**src/rtl/hazard_pkg.sv**
```systemverilog
// rtl/hazard_pkg.sv - shared memtoreg and forward-select encodings for the hazard scoreboard
package hazard_pkg;

    localparam logic [1:0] M2R_ALU  = 2'b00;
    localparam logic [1:0] M2R_MEM  = 2'b01;
    localparam logic [1:0] M2R_PC4  = 2'b10;
    localparam logic [1:0] M2R_NONE = 2'b11;

    localparam logic [2:0] FWD_NONE   = 3'b000;
    localparam logic [2:0] FWD_EX_ALU = 3'b001;
    localparam logic [2:0] FWD_EX_PC4 = 3'b010;
    localparam logic [2:0] FWD_WB_ALU = 3'b011;
    localparam logic [2:0] FWD_WB_MEM = 3'b100;
    localparam logic [2:0] FWD_WB_PC4 = 3'b101;

    // A load in EX/MEM has no data yet, so it maps to no forward (the caller stalls instead).
    function automatic logic [2:0] ex_fwd_code(input logic [1:0] m2r);
        case (m2r)
            M2R_ALU: ex_fwd_code = FWD_EX_ALU;
            M2R_PC4: ex_fwd_code = FWD_EX_PC4;
            default: ex_fwd_code = FWD_NONE;
        endcase
    endfunction

    function automatic logic [2:0] wb_fwd_code(input logic [1:0] m2r);
        case (m2r)
            M2R_ALU: wb_fwd_code = FWD_WB_ALU;
            M2R_MEM: wb_fwd_code = FWD_WB_MEM;
            M2R_PC4: wb_fwd_code = FWD_WB_PC4;
            default: wb_fwd_code = FWD_NONE;
        endcase
    endfunction

endpackage

```
**src/rtl/fwd_port_sel.sv**
```systemverilog
// rtl/fwd_port_sel.sv - forward select, load-use and busy-RAW detection for one source operand
module fwd_port_sel
    import hazard_pkg::*;
#(
    parameter  int NUM_REGS = 32,
    localparam int REG_AW   = $clog2(NUM_REGS)
) (
    input  logic [REG_AW-1:0]   rs_addr,
    input  logic                rs_used,
    input  logic                ex_wr_en,
    input  logic [REG_AW-1:0]   ex_wr_addr,
    input  logic [1:0]          ex_m2r,
    input  logic                wb_wr_en,
    input  logic [REG_AW-1:0]   wb_wr_addr,
    input  logic [1:0]          wb_m2r,
    input  logic [NUM_REGS-1:0] busy_vec,
    output logic [2:0]          fwd_sel,
    output logic                load_use,
    output logic                raw_busy
);

    // The youngest producer (EX/MEM) shadows MEM/WB; x0 and unused operands never match.
    always_comb begin
        fwd_sel  = FWD_NONE;
        load_use = 1'b0;
        raw_busy = 1'b0;
        if (rs_used && (rs_addr != '0)) begin
            raw_busy = busy_vec[rs_addr];
            if (ex_wr_en && (ex_wr_addr == rs_addr)) begin
                fwd_sel  = ex_fwd_code(ex_m2r);
                load_use = (ex_m2r == M2R_MEM);
            end else if (wb_wr_en && (wb_wr_addr == rs_addr)) begin
                fwd_sel  = wb_fwd_code(wb_m2r);
            end
        end
    end

endmodule

```
**src/rtl/hazard_scoreboard_unit.sv**
```systemverilog
// rtl/hazard_scoreboard_unit.sv - forwarding, stall and mul/div busy scoreboard (option: HAZARD_PERF_CNT_EN)
module hazard_scoreboard_unit
    import hazard_pkg::*;
#(
    parameter  int NUM_RD_PORTS = 2,
    parameter  int NUM_REGS     = 32,
    localparam int REG_AW       = $clog2(NUM_REGS)
) (
    input  logic                           clk,
    input  logic                           rst_n,
    input  logic [NUM_RD_PORTS*REG_AW-1:0] rs_addr,
    input  logic [NUM_RD_PORTS-1:0]        rs_used,
    input  logic                           ex_wr_en,
    input  logic [REG_AW-1:0]              ex_wr_addr,
    input  logic [1:0]                     ex_m2r,
    input  logic                           wb_wr_en,
    input  logic [REG_AW-1:0]              wb_wr_addr,
    input  logic [1:0]                     wb_m2r,
    input  logic                           id_wr_en,
    input  logic [REG_AW-1:0]              id_wr_addr,
    input  logic                           md_issue,
    input  logic [REG_AW-1:0]              md_issue_rd,
    input  logic                           md_done,
    input  logic [REG_AW-1:0]              md_done_rd,
    output logic [NUM_RD_PORTS*3-1:0]      fwd_sel,
    output logic                           stall,
    output logic                           sb_err,
    output logic [NUM_REGS-1:0]            busy_vec
`ifdef HAZARD_PERF_CNT_EN
    ,
    output logic [31:0]                    stall_cnt,
    output logic [31:0]                    lu_stall_cnt
`endif
);

    logic [NUM_REGS-1:0]     busy_q;
    logic [NUM_REGS-1:0]     busy_nxt;
    logic                    err_nxt;
    logic [NUM_RD_PORTS-1:0] load_use_vec;
    logic [NUM_RD_PORTS-1:0] raw_vec;
    logic                    waw;
    logic                    load_use_any;

    assign busy_vec = busy_q;

    for (genvar i = 0; i < NUM_RD_PORTS; i++) begin : g_port
        fwd_port_sel #(
            .NUM_REGS (NUM_REGS)
        ) u_fwd_port_sel (
            .rs_addr    (rs_addr[i*REG_AW +: REG_AW]),
            .rs_used    (rs_used[i]),
            .ex_wr_en   (ex_wr_en),
            .ex_wr_addr (ex_wr_addr),
            .ex_m2r     (ex_m2r),
            .wb_wr_en   (wb_wr_en),
            .wb_wr_addr (wb_wr_addr),
            .wb_m2r     (wb_m2r),
            .busy_vec   (busy_q),
            .fwd_sel    (fwd_sel[i*3 +: 3]),
            .load_use   (load_use_vec[i]),
            .raw_busy   (raw_vec[i])
        );
    end

    // Stall on load-use, on reading a pending mul/div result, or on overwriting one (WAW).
    always_comb begin
        waw          = id_wr_en && (id_wr_addr != '0) && busy_q[id_wr_addr];
        load_use_any = |load_use_vec;
        stall        = load_use_any || (|raw_vec) || waw;
    end

    // Completion clears first so that a same-cycle issue to the same register keeps it busy.
    always_comb begin
        busy_nxt = busy_q;
        err_nxt  = sb_err;
        if (md_done) begin
            if (busy_q[md_done_rd]) begin
                busy_nxt[md_done_rd] = 1'b0;
            end else begin
                err_nxt = 1'b1;
            end
        end
        if (md_issue && (md_issue_rd != '0)) begin
            busy_nxt[md_issue_rd] = 1'b1;
        end
    end

    // Scoreboard state keeps updating regardless of stall; reset drops all in-flight tracking.
    always_ff @(posedge clk or negedge rst_n) begin
        if (!rst_n) begin
            busy_q <= '0;
            sb_err <= 1'b0;
        end else begin
            busy_q <= busy_nxt;
            sb_err <= err_nxt;
        end
    end

`ifdef HAZARD_PERF_CNT_EN
    // Saturating counts of all stall cycles and of load-use stall cycles.
    always_ff @(posedge clk or negedge rst_n) begin
        if (!rst_n) begin
            stall_cnt    <= '0;
            lu_stall_cnt <= '0;
        end else begin
            if (stall && (stall_cnt != 32'hFFFF_FFFF)) begin
                stall_cnt <= stall_cnt + 32'd1;
            end
            if (load_use_any && (lu_stall_cnt != 32'hFFFF_FFFF)) begin
                lu_stall_cnt <= lu_stall_cnt + 32'd1;
            end
        end
    end
`endif

endmodule

```
**config.mk**
```make
export PLATFORM = ihp-sg13g2
export DESIGN_NAME = hazard_scoreboard_unit
export DESIGN_NICKNAME = d
export VERILOG_FILES = /design/src/rtl/hazard_pkg.sv /design/src/rtl/fwd_port_sel.sv /design/src/rtl/hazard_scoreboard_unit.sv
export SDC_FILE = /design/constraint.sdc
export NUM_CORES = 1
export LEC_CHECK = 0
export BUFFER_PORTS_ARGS = -buffer_cell sg13g2_buf_2
export CAP_MARGIN = 20
export CORE_ASPECT_RATIO = 1.75
export CORE_MARGIN = 20
export CORE_UTILIZATION = 40
export DETAILED_ROUTE_END_ITERATION = 8
export GPL_TIMING_DRIVEN = 0
export PLACE_DENSITY_LB_ADDON = 0.08
export SETUP_SLACK_MARGIN = 0.15
export SLEW_MARGIN = 20
export SYNTH_ARGS = -nofsm -noshare
export SYNTH_HDL_FRONTEND = slang
export SYNTH_SLANG_ARGS = --single-unit
```
**constraint.sdc**
```tcl
create_clock -name clk -period 1.49 [get_ports clk]
set_input_delay 0.298 -clock clk [delete_from_list [all_inputs] [get_ports clk]]
set_output_delay 0.298 -clock clk [all_outputs]
set_load 0.05 [all_outputs]
```
==> flow_summary.yaml, run 1 <==
status:
  status: "finished with violations"
  violations: "negative setup slack"
critical_path:
  r2r_cells: 5
  critPathMostFrequentCell: "buf_16"
  cp.required_ps: 1190
  crit_arrival_ps: 1360
  r2r_slack_ps: 460
  cp_max_fo: 7
  slowest_stage: "mux4_1"
  start_kind: "primary input"
  critPathMaxStageDelay_ps: 250
  worstSetupEndpointType: "output port"
  path_cells: "buf_16, buf_16, mux4_1, a221oi_1, nand3_1, and4_1, or4_1, buf_8"
  crit_type: "in -> out"
floorplanning:
  core_area_mm2: 0.0129
  fp.dieH_um: 193
  initial_core_util: 0.417
  rows: 39
  tap_cells: 0
  die_area_mm2: 0.0247
  die_width_um: 128
  pin_count: 88
grt:
  grt_antenna_before_repair: 0
  grt_pass1_vias: 2885
  grt_pass1_wl_um: 22400
  grt_max_degree: 9
  grt_usage: 0.0859
  grt-ovfl-total: 0
layout:
  final_nets: 468
  layout_common_cells: "buf_2 (72), o21ai_1 (69), mux4_1 (30), dfrbpq_1 (30), buf_1 (26)"
  diodes: 0
  fin_cells: 425
  fin_area_mm2: 0.00703
  drive_gt1_frac: 0.296
  synthToLayoutAreaGrowth_pct: 30.8
  final_common_cell: "buf_2"
  fin_util: 0.546
clocking:
  cts.htree.levels: 3
  clock-sinks: 33
  cts_tree: "built"
  path_clk_slew_ps: 20
  clock_latency_ps: 170
  ctsRootBufferMaster: "buf_8"
  cts_inserted_buffers: 9
  cts_max_path_buffers: 2
pwr:
  p_leak_nw: 415
  intPower_mw: 2.46
  power.switching_mw: 1.17
  swShare: 0.323
  p_comb_frac: 0.347
  p_seq_frac: 0.457
  powerDensity_mw_per_mm2: 517
  vdd_drop_max_mv: 6.23
  power.share.clock: 0.196
sta:
  period_share: 1.11
  hold_violations: 0
  tightest_slew_ps: 321
  drv_fanout: 0
  fin_crit_ps: 1660
  final.setup_skew_ps: 0.984
  slew_violations: 0
  rsz0062_at_grt: "yes"
  fmax_mhz: 604
  setup_viol: 5
  max-slew-margin-rel: 0.872
  finalWorstSetupSlack_ps: -166
min_path:
  hp-class: "reg -> reg"
  holdPathStages: 2
drt:
  dr.first_iter.drc_count: 216
  wirelength_metal2_um: 9250
  wl_metal3_um: 5790
  drc: 0
  vias_per_cell: 7.02
  dr.pass1.iters: 5
  finalWirelength_um: 15700
  vias: 2982
  top_layer: "Metal4"
  wl_metal4_um: 655
  routedWlPerCell_um: 36.9
  ant_nets: 0
logic_synthesis:
  syn-num-nets: 355
  synth_area_per_cell_um2: 17.5
  syn-cell-area_mm2: 0.00537
  yosysSeqAreaShare: 0.301
  synth-seq-cells: 33
  syn_inst: 307
  ys_types: 30
  ys.warnings.count: 1
placed_design:
  dpl_cell_area_mm2: 0.00632
  place_congestion: 0.521
  dp_hpwl_um: 12800
  port-buffer-count: 74
  dp.cells: 398
job:
  drv_cap: 0
==> per-stage QoR <==
stage	setup slack, ps	hold WS, ps	power [mW]	TNS [ps]
after floorplan	-92.4	395	2.44	-395
after global placement	-239	275	2.83	-1390
after global routing	-193	314	3.77	-805
after detailed placement	-522	289	2.86	-2970
final	-166	293	3.63	-384
after CTS	-178	298	3.62	-554
==> cells by family after synthesis <==
family / share of synthesized area
AO/OA/AOI/OAI: 0.136
XOR/XNOR: 0.0568
buffers and inverters: 0.0851
flip-flops: 0.301
multiplexers: 0.250
AND/OR/NAND/NOR: 0.171
==> flip-flops by register name, indices dropped and copies added (netlist names) <==
register and count:
sb_err 1, busy_vec 32
==> cell usage after synthesis <==
cell,number,share of area
nor2_1,7,0.0095
nand4_1,12,0.024
and2_1,3,0.0051
nor4_1,4,0.0081
nor4_2,2,0.0081
buf_4,5,0.014
nand3b_1,7,0.017
and4_1,2,0.0054
nand3_1,11,0.019
nor2b_1,8,0.014
buf_8,6,0.026
a221oi_1,4,0.011
o21ai_1,69,0.12
buf_2,6,0.010
and3_1,1,0.0024
mux2_1,11,0.037
or4_1,2,0.0054
xnor2_1,5,0.014
mux4_1,30,0.21
buf_16,1,0.0084
a21oi_1,3,0.0051
inv_1,13,0.013
nand2_1,11,0.015
xor2_1,16,0.043
a22oi_1,2,0.0040
buf_1,10,0.014
or2_1,4,0.0068
nand2b_1,15,0.025
dfrbpq_1,33,0.30
nor3_1,4,0.0068
==> final timing paths <==
check	start	to
setup / recovery	id_wr_addr[0]	stall
hold / removal	sb_err	sb_err
setup reg to reg	busy_vec[30]	sb_err
hold reg to reg	sb_err	sb_err
max in group asynchronous	rst_n	busy_vec[3]
min in group asynchronous	rst_n	sb_err
==> what timing repair did <==
item / in CTS / in global routing
hold buffers: 0 / 0
setup endpoints to repair: 8 / 10
setup buffers: 6 / 5
pin swaps: 21 / 4
resized for setup: 44 / 8
==> per-layer routing <==
metal,up-vias,global-route usage
Metal1,1439,-
Metal2,1449,0.254
Metal3,94,0.106
Metal4,0,0.00191
Metal5,-,0
==> power by group through the flow <==
stage / clock network, mW / logic (mW) / registers [mW]
after global placement: 0 / 1.17 / 1.66
after CTS: 0.722 / 1.25 / 1.65
after floorplan: 0 / 0.547 / 1.90
after global routing: 0.756 / 1.33 / 1.69
after detailed placement: 0 / 1.20 / 1.66
final: 0.712 / 1.26 / 1.66
==> area by class of cell <==
| class | instances | area, um^2 |
|---|---|---|
| Buffer | 28 | 552 |
| Fill cell | 749 | 5850 |
| Clock buffer | 9 | 212 |
| Inverter | 13 | 72.6 |
| Multi-Input combinational cell | 233 | 3340 |
| Clock inverter | 7 | 38.1 |
| Timing Repair Buffer | 102 | 1190 |
| Sequential cell | 33 | 1620 |
==> worst max-delay path: cells and delay by family <==
family / cells / cell delay [ps]
muxes: 1 / 250
AOI/OAI and AO/OA: 1 / 160
buffers and inverters: 3 / 220
and+or+nand+nor: 3 / 420
Power figures use the tool's default switching activity.
==> run 2, diff against run 1 <==
--- a/config.mk
+++ b/config.mk
@@ -12,7 +12,7 @@
 export CORE_UTILIZATION = 40
 export DETAILED_ROUTE_END_ITERATION = 8
 export GPL_TIMING_DRIVEN = 0
-export PLACE_DENSITY_LB_ADDON = 0.08
+export PLACE_DENSITY = 0.59
 export SETUP_SLACK_MARGIN = 0.15
 export SLEW_MARGIN = 20
 export SYNTH_ARGS = -nofsm -noshare
==> run 2 against run 1 <==
Compared with the run above:
- the flow still finishes with violations (negative setup slack)
- maximum frequency barely moved
- critical path depth rose by 1
- sequential share of layout area barely moved
- highest routed layer unchanged
==> flow_summary.yaml, run 2 (synthesis gave the netlist of run 1 again) <==
floorplanning:
  die_width_um: 128
  core_area_mm2: 0.0129
  pin_count: 88
  rows: 39
  fp.dieH_um: 193
  initial_core_util: 0.417
  die_area_mm2: 0.0247
  tap_cells: 0
grt:
  grt_max_degree: 9
  grt-ovfl-total: 0
  grt_pass1_vias: 2935
  grt_antenna_before_repair: 0
  grt_usage: 0.0872
  use_metal3: 0.106
  use_metal2: 0.255
  use_metal4: 0.00592
  top_usage_layer: "Metal2"
  grt_pass1_wl_um: 22800
sta:
  slew_violations: 0
  finalWorstSetupSlack_ps: -167
  drv_fanout: 0
  rsz0062_at_grt: "yes"
  fin_crit_ps: 1660
  max-slew-margin-rel: 0.872
  timing.setup.tns_ps: -581
  hold_violations: 0
  final.setup_skew_ps: 1.57
  tightest_slew_ps: 322
  period_share: 1.11
  fmax_mhz: 604
  setup_viol: 7
pwr:
  p_leak_nw: 419
  power.total_mw: 3.64
  powerDensity_mw_per_mm2: 518
  vdd_drop_max_mv: 8.39
drt:
  dr.pass1.iters: 6
  ant_nets: 0
  wirelength_metal2_um: 9240
  vias: 3031
  wl_metal3_um: 5740
  dr.first_iter.drc_count: 264
  finalWirelength_um: 15800
  drc: 0
  vias_per_cell: 7.13
  wl_metal4_um: 798
  routedWlPerCell_um: 37.1
critical_path:
  cp_max_fo: 6
  crit_arrival_ps: 1360
  crit_type: "in -> out"
  cp-startpoint: "id_wr_addr[0]"
  r2r_cells: 5
  r2r_slack_ps: 500
  reg2reg_from: "busy_vec[30]"
  r2r-end: "sb_err"
  start_kind: "primary input"
  worstSetupEndpointType: "output port"
  cp.required_ps: 1190
placed_design:
  dp.cells: 398
  dp_hpwl_um: 12600
  port-buffer-count: 74
  place_congestion: 0.522
layout:
  largest_register_ffs: 32
  diodes: 0
  drive_gt1_frac: 0.301
  final_common_cell: "buf_2"
  synthToLayoutAreaGrowth_pct: 31.0
  fin_util: 0.546
  layout_common_cells: "buf_2 (74), o21ai_1 (69), mux4_1 (30)"
  fillers: 731
  fin_cells: 425
  final_nets: 468
status:
  status: "finished with violations"
  violations: "negative setup slack"
min_path:
  holdPathStages: 2
  min_to: "sb_err"
  hp-start: "sb_err"
  hp-class: "reg -> reg"
clocking:
  clock-sinks: 33
  cts_tree: "built"
  clock_latency_ps: 170
  cts_inserted_buffers: 9
  cts_max_path_buffers: 2
  cts.htree.levels: 3
  path_clk_slew_ps: 30
  cts-hold-fix-buffers: 0
  ctsRootBufferMaster: "buf_8"
job:
  drv_cap: 0
[run 2: stage by stage]
stage,setup WS [ps],hold slack (ps),instance area (um^2)
2_1_floorplan,-92.4,395,5530
3_3_place_gp,-223,296,6200
6_report,-167,319,7030
3_5_place_dp,-560,302,6320
4_1_cts,-211,312,6980
5_1_grt,-220,351,7030
[run 2: final cells by class]
| class | instances | area (um^2) | area share |
|---|---|---|---|
| plain buffers | 28 | 552 | 0.0784 |
| clock buffers | 9 | 212 | 0.0302 |
| clock inverters | 7 | 38.1 | 0.00542 |
| inverters | 13 | 70.8 | 0.0101 |
| multi-input cells | 233 | 3350 | 0.476 |
| flip-flops and latches | 33 | 1630 | 0.231 |
| repair buffers | 102 | 1190 | 0.169 |
[run 2: timing repair]
item                       4_1_cts  5_1_grt
setup buffers                    7        4
setup endpoints to repair        8        7
gates resized for setup         48        7
gates cloned                     0        0
pin swaps                       21        7
[run 2: worst max-delay path by stage]
| stage | cells after the start | to | slack (ps) |
|---|---|---|---|
| final | 9 | stall | -170 |
| after global routing | 8 | stall | -220 |
| after CTS | 8 | stall | -210 |
| after detailed placement | 8 | stall | -560 |
| after global placement | 8 | fwd_sel[3] | -220 |
| after floorplan | 6 | fwd_sel[3] | -90 |
[run 2: metal layers]
layer,vias to the layer above,part of all wire
Metal4,0,0.051
Metal2,1468,0.59
Metal3,118,0.36
Metal1,1445,-
Metal5,-,0
[run 2: where the power goes]
part	switching (mW)	internal (mW)	total, mW
Clock	0.259	0.456	0.716
Combinational	0.691	0.555	1.25
Sequential	0.230	1.45	1.68
Total	1.18	2.46	3.64
[run 2: worst max-delay path, stage by stage]
cell and delay [ps]:
buf_16 50, buf_16 70, buf_2 80, mux4_1 210
mux4_1 180, nand2b_1 80, and4_1 80, or4_1 200
buf_8 100
==> run 3, diff against run 2 <==
--- a/config.mk
+++ b/config.mk
@@ -7,12 +7,14 @@
 export LEC_CHECK = 0
 export BUFFER_PORTS_ARGS = -buffer_cell sg13g2_buf_2
 export CAP_MARGIN = 20
+export CELL_PAD_IN_SITES_DETAIL_PLACEMENT = 1
+export CELL_PAD_IN_SITES_GLOBAL_PLACEMENT = 1
 export CORE_ASPECT_RATIO = 1.75
 export CORE_MARGIN = 20
 export CORE_UTILIZATION = 40
 export DETAILED_ROUTE_END_ITERATION = 8
 export GPL_TIMING_DRIVEN = 0
-export PLACE_DENSITY = 0.59
+export PLACE_DENSITY = 0.73
 export SETUP_SLACK_MARGIN = 0.15
 export SLEW_MARGIN = 20
 export SYNTH_ARGS = -nofsm -noshare
==> run 3 against run 2 <==
Compared with the run above:
- the run still ends with negative setup slack unresolved
- core utilization fell by 0.14 points
- sequential cell count stayed put
- total power up 0.36%
- hold slack worse by 22 ps
- first-iteration DRC count fell by 15%
- routed wire length rose by 7.3%
- die area unchanged
- critical endpoint unchanged
- largest cell class unchanged
==> flow_summary.yaml, run 3 (synthesis gave the netlist of run 1 again) <==
status:
  status: "finished with violations"
  violations: "negative setup slack"
critical_path:
  r2r_slack_ps: 470
  crit_type: "in -> out"
  start_kind: "primary input"
  path_cells: "buf_16, buf_16, buf_16, mux4_1, mux4_1, inv_2, a221oi_1, or4_1, buf_8"
  cp_max_fo: 3
  path_buf_inv: 5
  critPathMostFrequentCell: "buf_16"
  cp_top_family: "multiplexers"
  slowest_stage: "a221oi_1"
  cp.required_ps: 1190
  critPathMaxStageDelay_ps: 210
  worstSetupEndpointType: "output port"
  crit_arrival_ps: 1390
sta:
  timing.setup.tns_ps: -930
  fin_crit_ps: 1690
  finalWorstSetupSlack_ps: -201
  drv_fanout: 0
  setup_viol: 7
  slew_violations: 0
  period_share: 1.13
  tightest_slew_ps: 346
  hold_violations: 0
  rsz0062_at_grt: "yes"
  fmax_mhz: 591
  final.setup_skew_ps: 2.48
  max-slew-margin-rel: 0.862
layout:
  fin_cells: 426
  final_common_cell: "buf_2"
  fin_area_mm2: 0.00702
  drive_gt1_frac: 0.291
  fin_util: 0.545
  fillers: 859
  diodes: 0
  final_nets: 469
  synthToLayoutAreaGrowth_pct: 30.6
  largest_register_ffs: 32
  layout_common_cells: "buf_2 (74), o21ai_1 (69), dfrbpq_1 (32)"
floorplanning:
  rows: 39
  die_area_mm2: 0.0247
  pin_count: 88
  die_width_um: 128
  core_area_mm2: 0.0129
  initial_core_util: 0.417
  tap_cells: 0
  fp.dieH_um: 193
clocking:
  clock_latency_ps: 170
  clock-sinks: 33
  cts_inserted_buffers: 9
  cts_max_path_buffers: 2
  ctsRootBufferMaster: "buf_8"
  cts-hold-fix-buffers: 0
  path_clk_slew_ps: 20
  cts_tree: "built"
  cts.htree.levels: 3
pwr:
  powerDensity_mw_per_mm2: 521
  vdd_drop_max_mv: 7.03
  p_leak_nw: 384
placed_design:
  dpl_worst_slack_ps: -516
  place_congestion: 0.523
  port-buffer-count: 74
  dp_hpwl_um: 13600
  dp.cells: 398
  dpl_cell_area_mm2: 0.00632
drt:
  finalWirelength_um: 16900
  dr.first_iter.drc_count: 224
  vias_per_cell: 7.26
  drc: 0
  ant_nets: 0
  routedWlPerCell_um: 39.8
  vias: 3092
  dr.pass1.iters: 4
min_path:
  hp-class: "reg -> reg"
grt:
  grt_pass1_wl_um: 24800
  grt_pass1_vias: 3001
  grt_antenna_before_repair: 0
  grt-ovfl-total: 0
  grt_usage: 0.0948
  grt_max_degree: 9
job:
  drv_cap: 0
-- run 3: routing by layer --
metal	wire length [um]	global-route usage	up-vias
Metal3	6010	0.110	134
Metal2	9680	0.288	1511
Metal1	-	-	1447
Metal4	1240	0.00363	0
Metal5	0	0	-
-- run 3: cell type report --
cell class / count / area [um^2] / share of cell area
Timing Repair Buffer: 103 / 1190 / 0.170
Clock buffer: 9 / 212 / 0.0303
Inverter: 13 / 72.6 / 0.0103
Clock inverter: 7 / 38.1 / 0.00543
Multi-Input combinational cell: 233 / 3330 / 0.475
Sequential cell: 33 / 1620 / 0.231
Buffer: 28 / 552 / 0.0786
-- run 3: stage by stage --
step	hold WS (ps)	power, mW
after floorplan	395	2.44
after global placement	270	2.84
after detailed placement	293	2.88
after CTS	300	3.64
after global routing	315	3.79
final	297	3.65
-- run 3: repair_timing --
| item | CTS | global route |
|---|---|---|
| cloned | 0 | 0 |
| endpoints found under the setup margin | 8 | 8 |
| setup buffers | 7 | 5 |
| resized for setup | 43 | 6 |
| pin swaps | 13 | 7 |
-- run 3: final timing paths --
path	start	endpoint	depth (start not counted)
max	rs_addr[0]	stall	9
max reg2reg	busy_vec[31]	sb_err	5
min reg2reg	sb_err	sb_err	2
min in group asynchronous	rst_n	busy_vec[7]	2
min	sb_err	sb_err	2
max in group asynchronous	rst_n	busy_vec[25]	3
-- run 3: where the power goes --
| part | total (mW) | switching [mW] | internal [mW] |
|---|---|---|---|
| Sequential | 1.67 | 0.223 | 1.44 |
| Combinational | 1.27 | 0.717 | 0.556 |
| Clock | 0.715 | 0.258 | 0.457 |
| Total | 3.65 | 1.20 | 2.46 |
-- run 3: tightest hold or removal path: cells and delay by family, from the launching register on --
family,cells,cell delay (ps)
flip-flops,1,180
buffers and inverters,1,40
AO/OA/AOI/OAI,1,50
